**config.mk**
```make
export PLATFORM = asap7
export DESIGN_NAME = alu_seq
export DESIGN_NICKNAME = d
export VERILOG_FILES = /design/src/rtl/alu_seq.sv
export SDC_FILE = /design/constraint.sdc
export NUM_CORES = 1
export LEC_CHECK = 0
export ABC_AREA = 1
export ABC_CLOCK_PERIOD_IN_PS = 800
export BUFFER_PORTS_ARGS = -buffer_cell BUFx3_ASAP7_75t_R
export CAP_MARGIN = 30
export CORE_MARGIN = 1
export CORE_UTILIZATION = 55
export CORNER = BC
export CTS_CLUSTER_SIZE = 24
export DETAILED_ROUTE_END_ITERATION = 8
export GPL_TIMING_DRIVEN = 0
export PLACE_DENSITY = 0.75
export SYNTH_ARGS = -nofsm -noshare
export SYNTH_HDL_FRONTEND = slang
export SYNTH_SLANG_ARGS = --single-unit
```
**constraint.sdc**
```tcl
# times in ps, capacitances in fF
create_clock -name clk -period 800 [get_ports clk]
set_input_delay 80 -clock clk [delete_from_list [all_inputs] [get_ports clk]]
set_output_delay 80 -clock clk [all_outputs]
set_load 10 [all_outputs]
```
**src/rtl/alu_seq.sv**
```systemverilog
// Handshaked W-bit ALU: single-cycle arithmetic/logic/shift ops plus an
// iterative shift-add unsigned multiply, with registered result and Z/N/V/C.
module alu_seq #(
  parameter  int W   = 16,
  localparam int SHW = $clog2(W)
) (
  input  logic         clk,
  input  logic         reset,
  input  logic         in_valid,
  output logic         in_ready,
  input  logic [W-1:0] val_A,
  input  logic [W-1:0] val_B,
  input  logic [2:0]   alu_op,
  output logic         out_valid,
  input  logic         out_ready,
  output logic [W-1:0] alu_out,
  output logic         Z,
  output logic         N,
  output logic         V,
  output logic         C
);

  localparam logic [2:0] OP_ADD = 3'b000, OP_SUB = 3'b001, OP_AND = 3'b010,
                         OP_NOTB = 3'b011, OP_LSL = 3'b100, OP_LSR = 3'b101,
                         OP_ASR = 3'b110, OP_MUL = 3'b111;

  typedef enum logic [1:0] {S_IDLE, S_MUL, S_DONE} state_t;

  state_t           r_state;
  logic             r_valid;
  logic [W-1:0]     r_out;
  logic             r_z, r_n, r_v, r_c;
  logic [SHW-1:0]   r_cnt;
  logic [2*W-1:0]   r_acc;
  logic [2*W-1:0]   r_ma;
  logic [W-1:0]     r_mb;

  logic             w_accept;
  logic [SHW-1:0]   w_sh;
  logic [W:0]       w_sum, w_dif, w_shl, w_shr, w_asr;
  logic [W-1:0]     w_res;
  logic             w_v, w_c;

  assign in_ready = !reset && (r_state == S_IDLE) && (!r_valid || out_ready);
  assign w_accept = in_valid && in_ready;
  assign w_sh     = val_B[SHW-1:0];

  // One extra bit on each shift captures the last bit shifted out (0 when sh=0)
  assign w_sum = {1'b0, val_A} + {1'b0, val_B};
  assign w_dif = {1'b0, val_A} + {1'b0, ~val_B} + (W+1)'(1);
  assign w_shl = {1'b0, val_A} << w_sh;
  assign w_shr = {val_A, 1'b0} >> w_sh;
  assign w_asr = $signed({val_A, 1'b0}) >>> w_sh;

  always_comb begin
    w_res = '0;
    w_v   = 1'b0;
    w_c   = 1'b0;
    case (alu_op)
      OP_ADD: begin
        w_res = w_sum[W-1:0];
        w_c   = w_sum[W];
        w_v   = (val_A[W-1] == val_B[W-1]) && (w_sum[W-1] != val_A[W-1]);
      end
      OP_SUB: begin
        w_res = w_dif[W-1:0];
        w_c   = w_dif[W];
        w_v   = (val_A[W-1] != val_B[W-1]) && (w_dif[W-1] != val_A[W-1]);
      end
      OP_AND:  w_res = val_A & val_B;
      OP_NOTB: w_res = ~val_B;
      OP_LSL: begin
        w_res = w_shl[W-1:0];
        w_c   = w_shl[W];
      end
      OP_LSR: begin
        w_res = w_shr[W:1];
        w_c   = w_shr[0];
      end
      OP_ASR: begin
        w_res = w_asr[W:1];
        w_c   = w_asr[0];
      end
      default: ;
    endcase
  end

  always_ff @(posedge clk) begin
    if (reset) begin
      r_state <= S_IDLE;
      r_valid <= 1'b0;
      r_out   <= '0;
      r_z     <= 1'b0;
      r_n     <= 1'b0;
      r_v     <= 1'b0;
      r_c     <= 1'b0;
      r_cnt   <= '0;
      r_acc   <= '0;
      r_ma    <= '0;
      r_mb    <= '0;
    end else begin
      if (r_valid && out_ready) r_valid <= 1'b0;
      case (r_state)
        S_IDLE: if (w_accept) begin
          if (alu_op == OP_MUL) begin
            r_state <= S_MUL;
            r_ma    <= {{W{1'b0}}, val_A};
            r_mb    <= val_B;
            r_acc   <= '0;
            r_cnt   <= '0;
          end else begin
            r_valid <= 1'b1;
            r_out   <= w_res;
            r_z     <= (w_res == '0);
            r_n     <= w_res[W-1];
            r_v     <= w_v;
            r_c     <= w_c;
          end
        end
        S_MUL: begin
          // A<<cnt and B[cnt] kept as running shifts instead of indexed muxes
          if (r_mb[0]) r_acc <= r_acc + r_ma;
          r_ma  <= r_ma << 1;
          r_mb  <= r_mb >> 1;
          r_cnt <= r_cnt + SHW'(1);
          if (r_cnt == SHW'(W-1)) r_state <= S_DONE;
        end
        S_DONE: begin
          r_valid <= 1'b1;
          r_out   <= r_acc[W-1:0];
          r_z     <= (r_acc[W-1:0] == '0);
          r_n     <= r_acc[W-1];
          r_v     <= |r_acc[2*W-1:W];
          r_c     <= 1'b0;
          r_state <= S_IDLE;
        end
        default: r_state <= S_IDLE;
      endcase
    end
  end

  assign out_valid = r_valid;
  assign alu_out   = r_out;
  assign Z         = r_z;
  assign N         = r_n;
  assign V         = r_v;
  assign C         = r_c;

endmodule

```
Yosys cells after proc, flatten, opt, wreduce, memory -nomap -nowiden
Cells that the tools add are included.
{ "word_totals": {"out_inout_bits": 22, "wordCells": 99, "reg_bits": 107} }
{ "op_classes": {"mux": 39, "n_reduce_logical": 20, "n_shift": 3, "n_eq_ne": 19, "bitwise": 2, "add_sub_neg": 5} }
{ "ops": {"columns": ["cell", "n"], "rows": [
  ["32-bit 2-to-1 mux", 5],
  ["32-bit one-hot mux with 2 select lines", 2],
  ["16-bit one-hot mux with 7 select lines", 1],
  ["16-bit 2-to-1 mux", 4],
  ["16-bit one-hot mux with 2 select lines", 2],
  ["16-bit by 16-bit adder with 17-bit output", 2],
  ["32-bit adder", 1],
  ["16-bit zero test", 2],
  ["17-bit by 1-bit adder with 17-bit output, second input constant", 1],
  ["16-bit by 4-bit << shifter with 17-bit output", 1],
  ["17-bit by 4-bit right shift with 17-bit output", 1],
  ["17-bit by 4-bit >>> shifter with 17-bit output", 1],
  ["16-bit AND", 1],
  ["16-bit inverter", 1],
  ["16-bit OR reduction", 1],
  ["3-bit equality test, second input constant", 4],
  ["1-bit one-hot mux with 2 select lines", 6],
  ["1-bit 2-to-1 mux", 11],
  ["3-bit AND reduction", 3],
  ["4-bit 2-to-1 mux", 2],
  ["2-bit inequality test, second input constant", 4],
  ["4-bit one-hot mux with 2 select lines", 1],
  ["3-bit by 2-bit equality test with 1-bit output, second input constant", 2],
  ["1-bit logical AND", 6],
  ["other kinds (17)", 23]
]} }

Depth between registers and ports, before layout
{ "depth": {"ltp_word": 9, "ltp_mapped": 21, "mapped_depth_nobuf": 20} }

Least setup slack after synthesis
OpenSTA, ideal clock, no wires.
{ "synth_timing": {"path_kind": "input -> register", "from": "input port val_A[4]", "to": "register r_z, in the netlist Z", "path_slack_ps": 409.9, "setup_ps": 15.4, "cell_stages": 19, "arrival_time_ps": 374.7, "path_cell_list": "BUFx3 > XOR2x2 > AO21x1 > AOI21x1 > AOI21x1 > INVx1 > NAND2x1 > AO21x2 > FAx1 > NOR2x1 > AO21x1 > OR4x1 > NOR2x1 > NAND2x1 > AOI21x1 > NAND3x1 > NOR2x1 > NAND2x1 > AOI21x1"} }
{ "synth_via": {"elab_chain_cells": 7, "word_cells_on_any_way": 12, "classes_between": "add/sub (3); shift (3); mux (4); bitwise (1); reduce/logical (1)"} }
{ "synth_lines": {"columns": ["element", "line", "text"], "rows": [
  ["from (decl)", "11", "input logic [W-1:0] val_A,"],
  ["16-bit by 16-bit adder with 17-bit output", "50", "assign w_dif = {1'b0, val_A} + {1'b0, ~val_B} + (W+1)'(1);"],
  ["17-bit by 1-bit adder with 17-bit output", "50", null],
  ["16-bit one-hot mux with 7 select lines (*)", "59", "case (alu_op)"],
  ["16-bit zero test (*)", "114", "r_z <= (w_res == '0);"],
  ["1-bit 2-to-1 mux (*)", "105", "if (alu_op == OP_MUL) begin"],
  ["1-bit 2-to-1 mux (*)", "104", "S_IDLE: if (w_accept) begin"],
  ["1-bit one-hot mux with 2 select lines (*)", "103", "case (r_state)"],
  ["to (signal assigned)", "114", null],
  ["to (signal assigned)", "131", "r_z <= (r_acc[W-1:0] == '0);"],
  ["to (decl)", "32", "logic r_z, r_n, r_v, r_c;"]
]} }
Every way passes the cells marked *; elsewhere a longest branch is shown, timed or not. The select of a mux whose other input is x is not followed.
A chain may end at the register's enable or synchronous reset.

Worst setup path in the final report
{ "layout_timing": {"from": "input port val_A[1]", "to": "register r_z, in the netlist Z"} }
The elaborated chain is that of the path after synthesis.

==> key figures <==
Finish
  – Synth-to-layout area growth: 5.857%
  – Number of antenna repair diodes: 0
  – Fraction of final layout cells with drive strength greater than 1: between 20 and 25%
  – Fillers: between 1500 and 2000
  – Post-layout instance count excluding filler cells: ~1800
  – Final #Nets: about 1700

Run status
  – Result of the run: completed

Routing
  – M3 WL: about 2.3 mm
  – Total via count after detailed routing: about 14000
  – First-pass iteration count of the detailed router: 6
  – Vias per std cell: around 7.8
  – Final WL: ~4.4 mm
  – # DRC: 0
  – Antenna Nets Post-Route: 0
  – Number of design-rule violations left by the first detailed-router iteration: roughly 340
  – Routed length per placed instance: ~2.4 um
  – Routed M2 length: ~1.5 mm
  – M4 wire length: approximately 460 um

Clock tree
  – Count of cells resized by post-cts repair: 0
  – Largest buffer count on any clock path: 2
  – CTS tree: done
  – Hold buffer count at CTS: 0
  – Skew-Pair Late Insertion Delay: approximately 52 ps
  – H-tree depth: 3
  – Total setup buffers inserted after CTS: 0
  – Number of buffers created by CTS: 9
  – Clock transition time at the flip-flop clock pins of the worst setup and hold paths: around 25 ps
  – Number of sinks on the clock net: 106
  – Clock root buffer: BUFx4

Place
  – Number of buffer cells added on primary ports: 43
  – Placed instance count: 1800
  – Worst-case setup slack after placement: between 300 and 400 ps
  – Post-DP HPWL: about 3.7 mm
  – Routability-driven placement congestion ratio: between 0.6 and 0.7

Setup path
  – Start-to-end type of the worst setup path: primary input to register
  – Register-to-Register Setup Slack: approximately 500 ps
  – Startpoint class of the critical path: primary input
  – Launch point of the worst reg-to-reg path: r_state[1]
  – Count of cells along the worst register-to-register path: 11
  – Data required time of the critical path: 842 ps
  – Kind of end point of the critical path: register
  – Capture point of the worst reg-to-reg path: r_acc[27]
  – Critical Path AT: about 430 ps
  – Critical-path maximum fanout: 8

Global route
  – Total overflow reported by the global router: 0
  – GRT M2 Usage: between 30% and 40%
  – Peak-usage layer in the global routing report: M2
  – Number of global-route vias before repair: roughly 13000
  – Global-route wire length before repair: between 6 and 7 mm
  – Pin count of the biggest net entering global routing: 18
  – M4 usage in global routing: under 10%
  – All-layer global routing usage: 13.65%
  – M3 track demand over resource: a little under a third

STA
  – Tightest Pin Transition: 78.78 ps
  – Relative slew margins: roughly three quarters
  – Slew Limit Fails: 0
  – Number of hold violations in the final report: 0
  – Final sum of negative setup slack: 0 ps
  – Minimum hold slack: ~43 ps
  – Setup repair after global routing missed its margin: no
  – Post-layout min period: just under 400 ps
  – Setup Skew: slightly above 4 ps
  – Final setup violating endpoints: 0
  – Highest clock rate: between 2 and 3 GHz
  – Final cycle utilization of the critical path: 48.81%
  – Worst Slack Setup Final: 409.5 ps

Floorplan
  – Rows: 65
  – Initial standard-cell utilization of the core: a little under three fifths
  – Ports placed on the boundary: slightly above 60
  – Die Footprint: between 300 and 400 um2
  – Placeable Area: between 300 and 400 um2
  – Floorplan die height: 19.85 um
  – Die span in x: 19.85 um

Synthesis
  – Number of unique standard cell types used by synthesis: 44
  – Net count of the mapped netlist: between 1500 and 2000
  – Post-synthesis sequential element count: 106
  – Syn Area/Cell: 0.1077 um2
  – Cell count after synthesis: around 1600
  – Post-synthesis sequential area ratio: around 18%
  – Top FF cell, synth: DFFHQNx1
  – Netlist Area Pre-Place: roughly 180 um2
  – Yosys warning count: 1
  – FFs w/ async S/R, synth: 0%

Worst hold path
  – Instance count along the most critical hold path: 1
  – Hold Crit Start: r_acc[31]
  – Classification of the worst-slack hold path: register to register
  – End of the worst hold path: r_acc[31]

Pwr
  – Leakage dissipation: roughly 120 nW
  – VDD IR max: roughly 1.3 mV
  – Areal power density over the cells: about 3200 mW/mm2

Job
  – Max cap viols: 0
metal layers:
layer | share of wire (%) | vias to the layer above
M2 | 35 | 7652
M1 | - | 5483
M7 | 0 | -
M4 | 11 | 86
M3 | 52 | 916
M6 | 0 | 0
M5 | 2.1 | 0
layout by cell type, fill, tap and decap left out, types with 11 or more instances in the layout:
cell,netlist,final
AND2x2,79,79
AND3x1,22,22
AO21x1,134,134
AO32x1,46,46
AOI21x1,118,118
BUFx2,49,50
BUFx3,16,59
DFFHQNx1,106,106
INVx1,222,222
MAJx2,12,12
NAND2x1,203,203
NAND3x1,31,31
NOR2x1,210,210
NOR3x1,12,12
OA211x2,17,17
OA21x2,74,74
OAI21x1,112,112
OAI22x1,11,11
OR2x2,20,20
XNOR2x2,24,24
XOR2x2,31,31
logic make-up after synthesis:
family                   Yosys count  share of synthesized area (%)
AND/OR/NAND/NOR                  602                          32.41
AO/OA/AOI/OAI                    539                          33.80
buffers and inverters            309                          9.750
flip-flops                       106                          17.64
XOR/XNOR                          55                          5.033
adder cells (fa/ha/maj)           16                          1.364
metrics by stage:
stage / power, mW / cell area [um2] / util [%]
final: 0.5874 / 185.5 / 59.32
after global routing: 0.6010 / 185.5 / 59.32
after CTS: 0.5860 / 185.5 / 59.32
after detailed placement: 0.4324 / 182.8 / 58.45
after global placement: 0.4310 / 182.8 / 58.45
after floorplan: 0.3994 / 175.3 / -
layout make-up:
cell class	count	area (um2)	area share (%)
inverters	233	10.45	5.635
clock inverters	1	0.1458	0.07859
plain buffers	76	6.634	3.576
well taps	130	3.791	2.043
repair buffers	43	3.762	2.028
multi-input cells	1212	127.3	68.59
clock buffers	15	2.566	1.383
flip-flops and latches	106	30.91	16.66
critical path: stages:
cell,delay [ps]
BUFx3,12
BUFx3,21
NAND2x1,17
NAND2x1,11
INVx1,9
OAI21x1,15
NAND3x1,27
AOI21x1,14
INVx1,15
NAND2x1,9
AO21x2,23
FAx1,41
NOR2x1,14
AO21x1,17
OR4x1,24
NOR2x1,10
NAND2x1,10
AOI21x1,17
NAND3x1,10
NOR2x1,9
NAND2x1,10
AOI21x1,9
state kept, by name, summed over array words and instances, names as in the netlist, 2 cells and up:
signal   cells
r_acc       32
r_ma        32
alu_out     16
r_mb        16
r_cnt        4
r_state      2
how the worst max path moves through the flow:
stage | to | cells after the start | from
2_1_floorplan | Z | 19 | val_A[4]
3_3_place_gp | Z | 22 | val_A[1]
3_5_place_dp | Z | 22 | val_A[1]
4_1_cts | Z | 22 | val_A[1]
5_1_grt | Z | 22 | val_A[1]
6_report | Z | 22 | val_A[1]
synthesized netlist by cell type, types with 11 or more instances:
master	n	share of area [%]
AOI21x1	118	7.9
AND3x1	22	1.1
XOR2x2	31	2.8
OA211x2	17	1.1
NAND2x1	203	10
NOR3x1	12	1.1
OR2x2	20	1.0
NOR2x1	210	10
NAND3x1	31	2.8
AND2x2	79	3.9
OAI22x1	11	0.92
MAJx2	12	0.90
BUFx3	16	0.80
DFFHQNx1	106	18
OA21x2	74	4.3
OAI21x1	112	7.5
INVx1	222	5.5
BUFx2	49	2.0
AO32x1	46	3.1
XNOR2x2	24	2.2
AO21x1	134	6.7
where the power goes:
part | leakage (nW) | internal, mW | switching, mW
sequential | 17.4 | 0.205 | 0.00339
combinational | 102 | 0.0779 | 0.139
clock | 2.46 | 0.0887 | 0.0726
(Power assumes the default switching activity.)
